`src/rtl/de_scoreboard_ctrl.sv`:
```
// Decode-side hazard control: per-register in-flight writer scoreboard (RAW / WAW-overflow stalls)
// plus a branch-wait FSM that holds decode until AGEX resolves and squashes the wrong-path slot.
module de_scoreboard_ctrl #(
   parameter int NREGS   = 32,
   parameter int REGBITS = 5,
   parameter int CNTBITS = 2
) (
   input  logic               clk,
   input  logic               reset,
   input  logic               de_valid,
   input  logic [REGBITS-1:0] de_rs1,
   input  logic               de_rs1_used,
   input  logic [REGBITS-1:0] de_rs2,
   input  logic               de_rs2_used,
   input  logic [REGBITS-1:0] de_rd,
   input  logic               de_wr_reg,
   input  logic               de_is_branch,
   input  logic               agex_br_resolved,
   input  logic               agex_br_taken,
   input  logic               wb_valid,
   input  logic [REGBITS-1:0] wb_rd,
   input  logic               wb_wr_reg,
   output logic               issue,
   output logic               stall_de,
   output logic               flush_de,
   output logic [NREGS-1:0]   sb_busy,
   output logic               sb_err,
   output logic               dbg_br_wait
);

   // Handshake: issue is the DE->AGEX latch enable; stall_de holds FE/DE whenever a valid
   // instruction (or the branch shadow) cannot issue; flush_de squashes DE for one cycle.

   typedef enum logic {
      ST_RUN     = 1'b0,
      ST_BR_WAIT = 1'b1
   } state_t;

   localparam logic [CNTBITS-1:0] CMAX = '1;
   localparam logic [CNTBITS-1:0] ONE  = CNTBITS'(1);

   state_t             state_q, state_d;
   logic [CNTBITS-1:0] cnt_q [NREGS];
   logic [CNTBITS-1:0] cnt_d [NREGS];
   logic               sb_err_q, sb_err_d;

   logic               dec, inc;
   logic [NREGS-1:0]   dec_hit, inc_hit, busy_eff;
   logic               raw, waw_ovf;

   // Hazard detection; a retiring writer is visible this cycle (write-before-read regfile),
   // so cnt - dec_hit != 0 reduces to cnt != dec_hit.
   always_comb begin
      dec      = wb_valid & wb_wr_reg & (wb_rd != '0);
      dec_hit  = '0;
      busy_eff = '0;
      for (int i = 0; i < NREGS; i++) begin
         dec_hit[i]  = dec & (wb_rd == REGBITS'(i));
         busy_eff[i] = (i != 0) && (cnt_q[i] != {{(CNTBITS-1){1'b0}}, dec_hit[i]});
      end
      raw     = (de_rs1_used & busy_eff[de_rs1]) | (de_rs2_used & busy_eff[de_rs2]);
      waw_ovf = de_wr_reg & (de_rd != '0) & (cnt_q[de_rd] == CMAX) & ~dec_hit[de_rd];
   end

   always_comb begin
      state_d  = state_q;
      issue    = 1'b0;
      stall_de = 1'b0;
      flush_de = 1'b0;
      if (reset) begin
         state_d = ST_RUN;
      end else begin
         case (state_q)
            ST_RUN: begin
               issue    = de_valid & ~raw & ~waw_ovf;
               stall_de = de_valid & ~issue;
               if (issue & de_is_branch) state_d = ST_BR_WAIT;
            end
            ST_BR_WAIT: begin
               stall_de = 1'b1;
               if (agex_br_resolved) begin
                  flush_de = agex_br_taken;
                  state_d  = ST_RUN;
               end
            end
            default: state_d = ST_RUN;
         endcase
      end
   end

   // Counter update; inc and dec on the same register cancel.
   always_comb begin
      inc      = issue & de_wr_reg & (de_rd != '0);
      inc_hit  = '0;
      sb_err_d = sb_err_q;
      for (int i = 0; i < NREGS; i++) begin
         inc_hit[i] = inc & (de_rd == REGBITS'(i));
         cnt_d[i]   = cnt_q[i];
         if (inc_hit[i] && !dec_hit[i]) begin
            cnt_d[i] = cnt_q[i] + ONE;
         end else if (dec_hit[i] && !inc_hit[i]) begin
            if (cnt_q[i] == '0) sb_err_d = 1'b1;
            else                cnt_d[i] = cnt_q[i] - ONE;
         end
      end
   end

   always_ff @(posedge clk) begin
      if (reset) begin
         state_q  <= ST_RUN;
         sb_err_q <= 1'b0;
         for (int i = 0; i < NREGS; i++) cnt_q[i] <= '0;
      end else begin
         state_q  <= state_d;
         sb_err_q <= sb_err_d;
         for (int i = 0; i < NREGS; i++) cnt_q[i] <= cnt_d[i];
      end
   end

   always_comb begin
      sb_busy = '0;
      for (int i = 0; i < NREGS; i++) sb_busy[i] = (cnt_q[i] != '0);
   end

   assign sb_err      = sb_err_q;
   assign dbg_br_wait = (state_q == ST_BR_WAIT);

endmodule

```
`config.mk`:
```
export PLATFORM = ihp-sg13g2
export DESIGN_NAME = de_scoreboard_ctrl
export DESIGN_NICKNAME = d
export VERILOG_FILES = /design/src/rtl/de_scoreboard_ctrl.sv
export SDC_FILE = /design/constraint.sdc
export NUM_CORES = 1
export LEC_CHECK = 0
export BUFFER_PORTS_ARGS = -buffer_cell sg13g2_buf_4
export CORE_MARGIN = 24
export CORE_UTILIZATION = 45
export CTS_CLUSTER_SIZE = 8
export DETAILED_ROUTE_END_ITERATION = 6
export SYNTH_ARGS = -nofsm -noshare
export SYNTH_HDL_FRONTEND = slang
export SYNTH_SLANG_ARGS = --single-unit
```
`constraint.sdc`:
```
create_clock -name clk -period 3.3 [get_ports clk]
set_input_delay 0.33 -clock clk [delete_from_list [all_inputs] [get_ports clk]]
set_output_delay 0.33 -clock clk [all_outputs]
set_load 0.05 [all_outputs]
```
# After elaboration in Yosys (flattened, before gate mapping)
# Memory sizes are Yosys's and may differ from the RTL's.
# Index checks and enable logic that the tools add are counted.
word_totals:
  ff_bits: 2
  latchBits: 0
  mem_bits_rw: 64
  mem_bits_ro: 0
  inputBits: 31
  output_inout_bits: 37
  wordCells: 718
  n_memories: 1
op_classes:
  addsub: 64
  multipliers: 0
  n_div: 0
  order_cmp: 3
  eq_ne: 94
  shift: 0
  muxes: 243
  bitwise_logic: 115
  reduce_logical: 196
mem_list:
  columns: ["memory", "words", "word_bits", "read_ports", "rd_clocked_by_memory_dff", "write_ports", "line_no", "rtl"]
  rows:
  - ["cnt_q", 32, 2, 33, 0, 32, "43", "logic [CNTBITS-1:0] cnt_q [NREGS];"]
op_table:
  columns: ["op", "n"]
  rows:
  - ["$mux W2", 128]
  - ["$eq A5 B5 Y1 const B", 32]
  - ["$mux W1", 110]
  - ["$eq A5 B4 Y1 const B", 16]
  - ["$and A1 B1 Y1", 77]
  - ["$add A2 B1 Y2 const B", 32]
  - ["$logic_and A1 B1 Y1", 64]
  - ["$logic_not A1 Y1", 64]
  - ["$logic_not A2 Y1", 32]
  - ["$reduce_bool A2 Y1", 32]
  - ["$sub A2 B1 Y2 const B", 32]
  - ["$ne A2 B1 Y1", 31]
  - ["$eq A5 B3 Y1 const B", 8]
  - ["$or A1 B1 Y1", 33]
  - ["$eq A5 B2 Y1 const B", 4]
  - ["$lt A5 B6 Y1 const B", 3]
  - ["$bmux W1 S5", 3]
  - ["$eq A5 B1 Y1 const B", 2]
  - ["$logic_not A5 Y1", 2]
  - ["$reduce_bool A5 Y1", 2]
  - ["$not A1 Y1", 5]
  - ["$pmux W1 S2", 2]
  - ["$eq A2 B2 Y1 const B", 1]

# Depth between registers and ports, before layout
# Gate-level depths: netlist of run 1.
depth:
  word_depth: 113
  ltp_mapped: 19
  ltp_nobuf: 12

# Worst setup path before layout of run 1
# Ideal clock, no wire load.
synth_timing:
  kind: "input -> register"
  startpoint: "in wb_rd[4]"
  endpoint: "mem cnt_q[19][0]"
  setup_ns: 0.122
  t_arrival_ns: 2.714
  t_required_ns: 3.178
  slack_ns: 0.463
  stages: 16
  path_buffers: 4
  path_cell_list: "nand3b_1 -> buf_4 -> buf_4 -> nor3_1 -> mux2_1 -> a22oi_1 -> a21oi_1 -> a221oi_1 -> nor2_1 -> buf_4 -> buf_4 -> nor3_1 -> and3_1 -> a21oi_1 -> mux2_1 -> nor2_1"
synth_lines:
  columns: ["item", "line_no", "rtl"]
  rows:
  - ["start: declaration", "21", "input logic [REGBITS-1:0] wb_rd,"]
  - ["end: declaration", "43", null]

# Worst setup path in the final report of run 1
layout_timing:
  startpoint: "in wb_rd[4]"
  endpoint: "reg sb_err_q (netlist: sb_err)"
layout_between:
  elab_chain_cells: 113
  word_cells_on_any_way: 371
  classes_between: "eq/ne (62); mux (103); bitwise (76); reduce/logical (130)"
layout_rtl:
  columns: ["item", "line_no", "rtl"]
  rows:
  - ["$reduce_bool A5 Y1", "54", "dec = wb_valid & wb_wr_reg & (wb_rd != '0);"]
  - ["$and A1 B1 Y1", "54", null]
  - ["$and A1 B1 Y1", "58", "dec_hit[i] = dec & (wb_rd == REGBITS'(i));"]
  - ["$ne A2 B1 Y1", "59", "busy_eff[i] = (i != 0) && (cnt_q[i] != {{(CNTBITS-1){1'b0}}, dec_hit[i]});"]
  - ["$bmux W1 S5", "61", "raw = (de_rs1_used & busy_eff[de_rs1]) | (de_rs2_used & busy_eff[de_rs2]);"]
  - ["$mux W1 (implied by the code)", "61", null]
  - ["$and A1 B1 Y1", "61", null]
  - ["$or A1 B1 Y1", "61", null]
  - ["(+97 left out)", null, null]
  - ["$mux W1", "101", "end else if (dec_hit[i] && !inc_hit[i]) begin"]
  - ["$mux W1", "99", "if (inc_hit[i] && !dec_hit[i]) begin"]
  - ["$mux W1", "102", "if (cnt_q[i] == '0) sb_err_d = 1'b1;"]
  - ["$mux W1", "101", null]
  - ["$mux W1", "99", null]
  - ["$mux W1", "102", null]
  - ["$mux W1", "101", null]
  - ["$mux W1 (*)", "99", null]
  - ["end signal: assignment", "115", "sb_err_q <= sb_err_d;"]
  - ["end: declaration", "45", "logic sb_err_q, sb_err_d;"]
# Mark *: on every way between the ends. The rest lies on a longest branch, timed or not. The select of a mux whose other input is x is not followed.
# A chain may end at the register's enable or synchronous reset.

==> flow_results.org, run 1 <==
** Yosys
- Mapped Avg Cell Area :: 11.8 um2
- For this run, the register share of the synthesized area comes to 0.249.
- Most common library cells after synthesis :: o21ai_1, nor2_1, buf_1, nand2_1, nor3_1
- Library cell with the largest summed area after synthesis :: dfrbpq_1
- Top post-synthesis cells by area :: dfrbpq_1, o21ai_1, nor2_1, nor3_1, buf_1
- Synthesis handed over a netlist of 1069 instances.
- The most common cell in the synthesized netlist is o21ai_1.
- After synthesis the cells add up to 12600 um2.
- Count of synthesis-stage warnings from yosys :: 1
- Of the post-synthesis cell area, the dominant cell type holds 0.249.
- The number of different library cells used by synthesis comes to 36.
- The synthesized design contains 64 register bits.
- Most instantiated flip-flop cell in the synthesis netlist :: dfrbpq_1

** Layout
- Final instance count without filler cells :: 1196
- Number of fill cells :: 1664
- Compared with the post-synthesis result, the final layout area differs by 15.2%.
- The net count of the finished layout is 1229.
- 0 antenna diodes ended up in the layout.
- In the final layout, the multi-input gates occupy 8050 um2.
- Across the whole layout, storage elements account for 3140 um2.
- Fraction of layout cells with a size suffix above 1 :: 0.0903

** Timing
- Max-fanout violation count :: 1
- Number of pins exceeding their max-slew limit in the final report :: 0
- Measured against its own limit, the worst slew margin works out to 0.833.
- RSZ-0062 raised after global routing :: false
- The clock period could shrink to 3.12 ns.
- Derived from the worst setup path, the maximum achievable clock frequency is 320 MHz.
- Final Cycle Share :: 0.946
- Setup violations remaining at the end of the flow were counted as 0.
- For the final routed database, the setup TNS stands at 0 ns.
- For the pin with the worst max-slew slack, the measured transition is 0.420 ns.
- Setup clock skew after layout :: 0.00869 ns
- Final hold violations :: 0

** Clock network
- Root Buffer :: buf_8
- For this design, the sink count on the clock tree is 64.
- CTS tree :: built
- Longest Clk Path Bufs :: 2
- Source-to-sink clock delay at the later pin of the worst-skew pair :: 0.31 ns
- Gates resized during post-CTS repair numbered 0.
- The number of clock buffers added by TritonCTS is 17.
- The H-tree was split into 4 levels.
- Count of hold-fix buffers inserted at cts :: 0
- Clk slew on worst S/H paths :: 0.03 ns
- Post-CTS timing repair inserted 0 buffers for setup.

** Detailed routing
- Antenna violation net count after detailed routing :: 0
- Violation count after the first detailed-route iteration :: 626
- After detailed routing, the number of vias per cell comes to 6.77.
- Post-detailed-routing wire length :: 36600 um
- Vias post-DR :: 8100
- Number of detailed-routing iterations run before antenna repair :: 5
- After detailed routing, the number of remaining DRC violations is 0.
- After detailed routing, the average wire length per cell comes to 30.6 um.

** Worst setup path
- Destination of the worst register-to-register timing path :: sb_err$_SDFF_PP0_
- Worst setup EP type :: flop
- Cell type with the highest occurrence count on the critical path :: buf_1
- Data on the critical path is required at its endpoint by 3.48 ns.
- Arrival time at the worst endpoint :: 3.30 ns
- Startpoint of the most critical register-to-register path :: cnt_q[7][0]$_SDFFE_PP0P_
- Grouping stages by cell kind, the critical path spends the most delay in simple AND/OR/NAND/NOR gates.
- Among all stages on the critical path, the largest delay is contributed by nor4_1.
- Cell depth of the worst flop-to-flop path :: 12
- Startpoint class of the critical path :: input port
- Reg-to-reg slack, setup :: 0.54 ns
- For this run, the slowest stage of the critical path takes 0.38 ns.
- Type of the worst setup path :: in -> reg
- Critical path peak fanout :: 8
- Count of buffer and inverter cells on the critical path :: 5
- Ordered cell list for the critical path :: buf_4 > nand3b_1 > buf_2 > buf_1 > buf_1 > nor3_1 > xnor2_1 > a22oi_1 > a21o_1 > a221oi_1 > nor2_1 > buf_1 > nor4_1 > o21ai_1 > nor4_1 > and4_1 > a21oi_1

** Die
- For this configuration, the core starts out at a cell density of 0.463.
- The die is 215 um tall.
- Core region area :: 27200 um2
- Tapcells inserted :: 0
- In this run the count of I/O pins placed on the die edge is 68.
- Die ar. :: 46300 um2
- Width of the die :: 215 um
- Row count :: 43

** Place
- HPWL after DPL :: 30100 um
- Final weighted congestion of routability-driven global placement :: 0.626
- Input and output buffers added on the ports amount to 66.
- In this run, placement finished with an instance count of 1179.

** Hold path
- Worst hold path endpoint :: dbg_br_wait$_SDFF_PP0_
- Worst hold path startpoint :: de_is_branch
- Along the worst hold path, the cell count comes to 3.
- In this run the worst hold path is classified as in -> reg.

** Power
- Across the VDD grid, the largest voltage drop is 11800 uV.
- Power comes to 2.34 mW.
- Cell area power density :: 161 nW/um2
- Total leakage power :: 847 nW

** Outcome
- The run finished, with violations left.
- The final reports fail on max-fanout violations.

** Global route
- For this run, the total global-route usage over all layers was measured as 0.106.
- Initial antenna violation count :: 0
- Entering global routing, the biggest net connects 17 pins.
- Global routing finished with a remaining overflow of 0.
- The number of global-route vias before repair is 7797.
- Wire length of the first global-routing pass :: 54700 um

** Job
- The tool flagged a number of max-cap violations equal to 0.
==> worst max path at each step <==
stage / to / slack, ns / from / depth (start not counted)
3_3_place_gp: sb_err$_SDFF_PP0_ / -0.05 / wb_rd[4] / 17
2_1_floorplan: cnt_q[19][0]$_SDFFE_PP0P_ / 0.46 / wb_rd[4] / 16
3_5_place_dp: sb_err$_SDFF_PP0_ / 0.01 / wb_rd[4] / 17
4_1_cts: issue / 0.31 / wb_rd[4] / 15
6_report: sb_err$_SDFF_PP0_ / 0.18 / wb_rd[4] / 17
5_1_grt: sb_err$_SDFF_PP0_ / 0.06 / wb_rd[4] / 17
==> stage by stage <==
stage          hold slack [ns]  instance area, um2  setup WS [ns]  utilization
4_1_cts                  0.187               14500          0.310        0.533
3_5_place_dp             0.324               13700        0.00951        0.506
3_3_place_gp             0.323               13700        -0.0476        0.506
6_report                 0.214               14500          0.179        0.533
2_1_floorplan            0.298               13000          0.463            -
5_1_grt                  0.205               14500         0.0637        0.533
==> per-layer routing <==
layer	global-route usage	wire [um]
Metal2	0.243	15900
Metal4	0.00705	3020
Metal5	0.00107	252
Metal3	0.181	17500
==> power by group <==
group	internal (mW)	switching (mW)
logic	0.0822	0.171
registers	1.05	0.00278
clock network	0.725	0.301
==> final cells by class <==
cell class	count	share of cell area
clock buffers	17	0.0517
inverters	56	0.0210
multi-input cells	821	0.556
flip-flops and latches	64	0.216
tie cells	65	0.0326
repair buffers	173	0.122
==> logic make-up (layout without fill, tap and decap cells) <==
group / count (synthesis) / after routing / share of synthesized area
AO/OA/AOI/OAI: 260 / 260 / 0.205
buffers and inverters: 182 / 246 / 0.109
AND/OR/NAND/NOR: 520 / 520 / 0.376
other: 2 / 65 / 0.00115
flip-flops: 64 / 64 / 0.249
XOR/XNOR: 19 / 19 / 0.0219
multiplexers: 22 / 22 / 0.0365
==> registers in the layout, indices dropped and copies added, names as in the netlist <==
register     cells
cnt_q           62
dbg_br_wait      1
sb_err           1
==> placed cells by master, fill, tap and decap left out, drive strengths merged <==
| cell type | netlist | layout |
|---|---|---|
| xnor2 | 18 | 18 |
| tielo | 1 | 1 |
| xor2 | 1 | 1 |
| or4 | 3 | 3 |
| nor4 | 37 | 37 |
| a21o | 22 | 22 |
| inv | 56 | 56 |
| and3 | 17 | 17 |
| or3 | 3 | 3 |
| a21oi | 61 | 61 |
| nand4 | 13 | 13 |
| and2 | 19 | 19 |
| nand3b | 7 | 7 |
| a221oi | 20 | 20 |
| tiehi | 1 | 64 |
| mux4 | 3 | 3 |
| nor2b | 26 | 26 |
| nand2 | 77 | 77 |
| and4 | 11 | 11 |
| nand2b | 37 | 37 |
| or2 | 29 | 29 |
| nand3 | 30 | 30 |
| o21ai | 137 | 137 |
| buf | 126 | 190 |
| mux2 | 19 | 19 |
| dfrbpq | 64 | 64 |
| nor3 | 83 | 83 |
| nor2 | 128 | 128 |
| a22oi | 20 | 20 |
==> worst min-delay path, delay by kind of cell <==
family	cells	cell delay (ns)
AO/OA/AOI/OAI	1	0.06
buffers and inverters	1	0.06
AND/OR/NAND/NOR	1	0.04
(Power assumes the default switching activity.)
==> run 2: changes to the inputs <==
==> constraint.sdc (replaced) <==
create_clock -name clk -period 3.9 [get_ports clk]
set_input_delay 0.39 -clock clk [delete_from_list [all_inputs] [get_ports clk]]
set_output_delay 0.39 -clock clk [all_outputs]
set_load 0.05 [all_outputs]
==> flow_results.org, run 2 (synthesis gave the netlist of run 1 again) <==
** Timing
- The max-fanout violation count is 1.
- Fmax :: 296 MHz
- Minimum clock period after layout :: 3.38 ns
- Number of pins exceeding their max-slew limit in the final report :: 0
- RSZ-0062 raised after global routing :: false
- Final hold violations :: 0
- Setup violations remaining at the end of the flow were counted as 0.
- Transition at the pin with the smallest max-transition slack :: 0.433 ns
- Summed over all failing endpoints, the final setup total negative slack is 0 ns.
- Rel. slew slack :: 0.827
- Final Cycle Share :: 0.867
- Setup clock skew after layout :: 0.00882 ns

** Layout
- The register with the most flip-flops in the layout has 62 of them.
- At the end of the flow, the number of nets in the layout was 1194.
- In the layout the commonest cells are o21ai_1, nor2_1, nand2_1.
- Relative to the synthesized area, the layout overhead comes to 13.0%.
- Most flop-heavy register :: cnt_q
- Fraction of layout cells with a size suffix above 1 :: 0.0879
- The finished cells cover 14200 um2.
- Number of antenna cells inserted :: 0
- Most common cell after layout, fill and taps aside :: o21ai_1

** Clock network
- # H-tree levels :: 4
- Root Buffer :: buf_8
- Post-CTS Setup Bufs :: 0
- TritonCTS Buffers :: 17
- Clock-pin slew was measured on the worst setup and hold paths at 0.03 ns.
- Count of clock tree sinks :: 64
- CTS tree :: built
- Post-CTS repair changed the size of 0 cells.
- No sink is reached through more buffers than the 2 on the longest clock path.
- At the later pin of the worst-skew pair, clock insertion delay measures 0.30 ns.
- In this run, post-CTS hold repair placed 0 buffers.

** Outcome
- The final reports fail on max-fanout violations.
- The run finished, with violations left.

** Worst setup path
- Among the stages of the critical path, the cell type that occurs most often is buf_4.
- For this run, the slowest stage of the critical path takes 0.38 ns.
- The worst setup path is launched from an input port.
- In this run the worst path has a maximum fanout of 8.
- Type of the worst setup path :: in -> out
- Data on the critical path arrives at its endpoint at 2.99 ns.
- At the worst endpoint, the required time is 3.51 ns.
- CP max stage cell :: o21ai_1
- The signal on the critical path passes through buf_4 > nand3b_1 > buf_4 > nor3_2 > mux2_1 > mux2_1 > a221oi_1 > a221oi_1 > o21ai_1 > buf_4 > buf_1 > nor2_2 > nor2_1 > buf_4.
- Worst setup EP type :: primary output
- Across all register-to-register paths, the minimum setup slack is 1.20 ns.

** Die
- Tapcells inserted :: 0
- For this configuration, the core starts out at a cell density of 0.463.
- Row count :: 43
- Core region area :: 27200 um2
- Die ar. :: 46300 um2
- Measured along the x axis, the die boundary spans 215 um.
- Pin placement for this block handled 68 I/O pins.
- Die height :: 215 um

** Power
- Total leakage power :: 861 nW
- Cell area power density :: 139 nW/um2
- The share of total power dissipated in combinational logic is 0.107.
- Of the total power, the share spent switching nets is 0.203.
- Of the total power, the clock network draws 0.439.
- The internal power of the cells totals 1.57 mW.
- Across the VDD grid, the largest voltage drop is 3320 uV.
- Fraction of power consumed by sequential logic :: 0.454
- In this run the power spent charging and discharging nets is 401 uW.

** Place
- Once detailed placement completed, the half-perimeter wirelength came to 30200 um.
- Placed inst area :: 13500 um2
- Final weighted congestion of routability-driven global placement :: 0.590
- Number of I/O port buffers :: 66

** Global route
- Entering global routing, the biggest net connects 17 pins.
- Initial antenna violation count :: 0
- In the global route stage, overall resource usage came out at 0.107.
- Grt total ovfl :: 0
- Wire length of the first global-routing pass :: 54400 um
- Via count of the first global-routing pass :: 7707

** Detailed routing
- Post-detailed-routing wire length :: 36800 um
- Vias per inst :: 6.92
- Per-cell routed wire length :: 31.7 um
- In the routed design, unresolved DRC markers number 0.
- Number of detailed-routing iterations run before antenna repair :: 5
- The detail route stage leaves a number of antenna-violating nets equal to 0.
- The routed layout has 8029 vias.
- After the first detailed-routing iteration, the DRC count stood at 797.

** Hold path
- Type of the tightest min-delay check :: in -> reg

** Job
- Across the run, the number of max-cap violations was 0.
run 2: cell types whose count changed in the layout (fill, tap and decap cells not counted):
cell and change:
buf_8 -1, buf_4 +1, buf_1 -29, buf_2 -6
run 2: worst paths after layout:
path	from	to	cells after the start
min reg2reg	cnt_q[23][0]$_SDFFE_PP0P_	cnt_q[23][1]$_SDFFE_PP0P_	2
max reg2reg	cnt_q[30][0]$_SDFFE_PP0P_	sb_err$_SDFF_PP0_	13
max	wb_rd[4]	stall_de	14
min	reset	cnt_q[1][0]$_SDFFE_PP0P_	2
run 2: area by class of cell:
| type | instances | area [um2] |
|---|---|---|
| fill | 1660 | 12900 |
| multi-input combinational | 821 | 8050 |
| tie | 65 | 472 |
| timing repair buffer | 138 | 1500 |
| clock buffer | 17 | 749 |
| sequential | 64 | 3140 |
| inverter | 56 | 305 |
run 2: power by group through the flow:
| stage | clock network [mW] | logic [mW] | registers, mW |
|---|---|---|---|
| after global placement | 0 | 0.203 | 0.903 |
| after floorplan | 0 | 0.136 | 0.904 |
| final | 0.867 | 0.211 | 0.895 |
| after detailed placement | 0 | 0.202 | 0.902 |
| after CTS | 0.884 | 0.203 | 0.894 |
| after global routing | 0.908 | 0.226 | 0.894 |
run 2: routing by layer:
metal   GRT usage  share of wire  wire length [um]
Metal3      0.182           0.48             17600
Metal4    0.00908          0.087              3200
Metal5    0.00145         0.0074               273
Metal2      0.240           0.43             15700
run 2: worst max-delay path, delay by kind of cell:
kind            cells  cell delay, ns
compound gates      3            0.67
buf+inv             5            0.79
mux                 2            0.37
simple gates        4            0.76
run 2: through the flow:
| stage | util | setup WS [ns] | cells | hold slack, ns | power (mW) |
|---|---|---|---|---|---|
| 3_3_place_gp | 0.496 | 0.495 | 1144 | 0.314 | 1.11 |
| 5_1_grt | 0.523 | 0.346 | 1161 | 0.243 | 2.03 |
| 3_5_place_dp | 0.496 | 0.445 | 1144 | 0.316 | 1.10 |
| 2_1_floorplan | - | 1.00 | 1132 | 0.298 | 1.04 |
| 6_report | 0.523 | 0.520 | 1161 | 0.265 | 1.97 |
| 4_1_cts | 0.523 | 0.602 | 1161 | 0.244 | 1.98 |
==> run 3: changes to the inputs <==
--- a/config.mk
+++ b/config.mk
@@ -6,10 +6,13 @@
 export NUM_CORES = 1
 export LEC_CHECK = 0
 export BUFFER_PORTS_ARGS = -buffer_cell sg13g2_buf_4
+export CELL_PAD_IN_SITES_DETAIL_PLACEMENT = 1
+export CELL_PAD_IN_SITES_GLOBAL_PLACEMENT = 1
 export CORE_MARGIN = 24
 export CORE_UTILIZATION = 45
 export CTS_CLUSTER_SIZE = 8
 export DETAILED_ROUTE_END_ITERATION = 6
+export PLACE_DENSITY_LB_ADDON = 0.1
 export SYNTH_ARGS = -nofsm -noshare
 export SYNTH_HDL_FRONTEND = slang
 export SYNTH_SLANG_ARGS = --single-unit
==> flow_results.org, run 3 (synthesis gave the netlist of run 1 again) <==
** Outcome
- Outcome :: finished with violations
- The checks that failed: max-fanout violations.

** Worst setup path
- In this run the critical register-to-register path is launched from cnt_q[26][1]$_SDFFE_PP0P_.
- The worst setup path is captured at a flop.
- Count of buffer and inverter cells on the critical path :: 5
- Critical path peak fanout :: 8
- Walking the worst path, the cells encountered are buf_4 > nand3b_1 > buf_1 > buf_1 > nor3_1 > xnor2_1 > nor3_1 > o21ai_1 > a221oi_1 > o21ai_1 > buf_1 > buf_1 > nor4_1 > o21ai_1 > nor4_1 > and4_1 > a21oi_1.
- Critical Path RT :: 4.08 ns
- Arrival time at the worst endpoint :: 3.72 ns
- Launch point of the critical path :: wb_rd[4]
- For this design, the slowest cell found on the critical path is nor4_1.
- Type of the worst setup path :: in -> reg
- In this design, the critical path's most frequently occurring cell is buf_1.
- For this run, the slowest stage of the critical path takes 0.40 ns.
- The cell family contributing the most delay on the critical path is simple AND/OR/NAND/NOR gates.
- Startpoint class of the critical path :: input port

** Die
- Number of top-level pins :: 68
- In this run the vertical extent of the chip is 215 um.
- Core region area :: 27200 um2
- Tapcells inserted :: 0
- Initial standard-cell utilization of the core :: 0.463
- The die covers 46300 um2.
- The floorplan step set the die width to 215 um.
- The floorplan has 43 rows.

** Layout
- Leaving out fill and tap cells, the most frequent cell in the layout is o21ai_1.
- Fin nets :: 1202
- Final instance count without filler cells :: 1169
- Commonest cells after routing, fill and taps aside :: o21ai_1, nor2_1, buf_1
- Number of antenna cells inserted :: 0
- In the final layout, the share of cells above drive strength 1 is 0.0847.
- Most flop-heavy register :: cnt_q
- P&R area growth vs syn :: 13.4%
- The register with the most flip-flops in the layout has 62 of them.

** Clock network
- TritonCTS built the clock tree.
- Count of clock tree sinks :: 64
- Once the clock tree was built, the resizer swapped 0 gates to a different size.
- For this design, the CTS-stage hold fixing added 0 buffers.
- The H-tree generated during clock tree synthesis spans 4 levels.
- Clock-pin slew was measured on the worst setup and hold paths at 0.03 ns.
- In this run, CTS created clock tree buffers numbering 17.
- Post-CTS Setup Bufs :: 0
- In this run the deepest clock path goes through 2 buffers.
- Source-to-sink clock delay at the later pin of the worst-skew pair :: 0.30 ns
- The cell sitting at the root of the clock tree is a buf_8.

** Place
- In this run, placement finished with an instance count of 1152.
- After legalization and detailed placement, the total HPWL measured 32600 um.
- The congestion estimate from routability-driven global placement came to 0.572.
- Before CTS, the worst setup slack after placement is 0.174 ns.
- Number of I/O port buffers :: 66

** Timing
- The clock arrives with 0.00380 ns of skew.
- Setup violations remaining at the end of the flow were counted as 0.
- Transition at the pin with the smallest max-transition slack :: 0.466 ns
- The number of max-slew violations in the final report came to 0.
- Final Cycle Share :: 0.908
- Measured against its own limit, the worst slew margin works out to 0.814.
- Final hold violations :: 0
- Max-fanout violation count :: 1
- Worst setup margin :: 0.357 ns
- Post-route setup TNS :: 0 ns
- Minimum clock period after layout :: 3.54 ns
- Setup repair after global routing left no endpoint under its margin.
- Timing would allow up to 282 MHz.

** Global route
- Initial antenna violation count :: 0
- Wire length of the first global-routing pass :: 58700 um
- Overall routing resource usage :: 0.115
- Entering global routing, the biggest net connects 17 pins.
- For this run the aggregate overflow at the end of global routing stands at 0.
- Via count of the first global-routing pass :: 8104

** Detailed routing
- In the routed layout, each cell is associated on average with a via count of 6.87.
- Per-cell routed wire length :: 33.9 um
- Number of remaining DRC errors :: 0
- The detail route stage leaves a number of antenna-violating nets equal to 0.
- Number of detailed-routing iterations run before antenna repair :: 7
- Vias post-DR :: 8033
- Violation count after the first detailed-route iteration :: 631
- The final layout contains routed wiring with a total length of 39600 um.

** Hold path
- Worst hold path startpoint :: de_is_branch
- Type of the tightest min-delay check :: in -> reg

** Job
- Max-cap violation count :: 0

** Power
- Total leakage power :: 750 nW
- VDD sags by at most 9910 uV.
- Power spread over the standard cell area amounts to 139 nW/um2.
## run 3: changes by cell type in the layout (fill, tap and decap cells not counted), sizes merged
cell and change:
buf +8
## run 3: metal layers
| layer | global-route usage | vias to the layer above | wire length (um) |
|---|---|---|---|
| Metal5 | 0 | - | 183 |
| Metal4 | 0.00251 | 27 | 2330 |
| Metal3 | 0.198 | 349 | 19100 |
| Metal2 | 0.265 | 3790 | 18100 |
| Metal1 | - | 3867 | - |
## run 3: worst min-delay path, stage by stage
cell and delay, ns:
buf_4 0.06, a22oi_1 0.06, nor2_1 0.04
## run 3: metrics by stage
stage / utilization / total power [mW] / cell area [um2] / hold WS (ns)
after global routing: 0.525 / 2.04 / 14300 / 0.265
final: 0.525 / 1.98 / 14300 / 0.277
after global placement: 0.497 / 1.11 / 13500 / 0.318
after CTS: 0.525 / 1.99 / 14300 / 0.263
after floorplan: - / 1.04 / 13000 / 0.298
after detailed placement: 0.497 / 1.11 / 13500 / 0.329
## run 3: layout make-up
| cell class | instances | area (um2) |
|---|---|---|
| Fill cell | 2043 | 12900 |
| Timing Repair Buffer | 146 | 1540 |
| Multi-Input combinational cell | 821 | 8050 |
| Clock buffer | 17 | 749 |
| Sequential cell | 64 | 3140 |
| Inverter | 56 | 305 |
| Tie cell | 65 | 472 |
## run 3: final timing paths
path	cells after the start	endpoint	slack, ns
worst max register to register	14	sb_err$_SDFF_PP0_	0.82
worst min register to register	2	cnt_q[23][1]$_SDFFE_PP0P_	0.34
worst min-delay path	3	dbg_br_wait$_SDFF_PP0_	0.28
worst max-delay path	17	sb_err$_SDFF_PP0_	0.36
## run 3: power breakdown
part / switching [mW] / internal, mW
Clock: 0.257 / 0.613
Combinational: 0.149 / 0.0661
Sequential: 0.00205 / 0.892
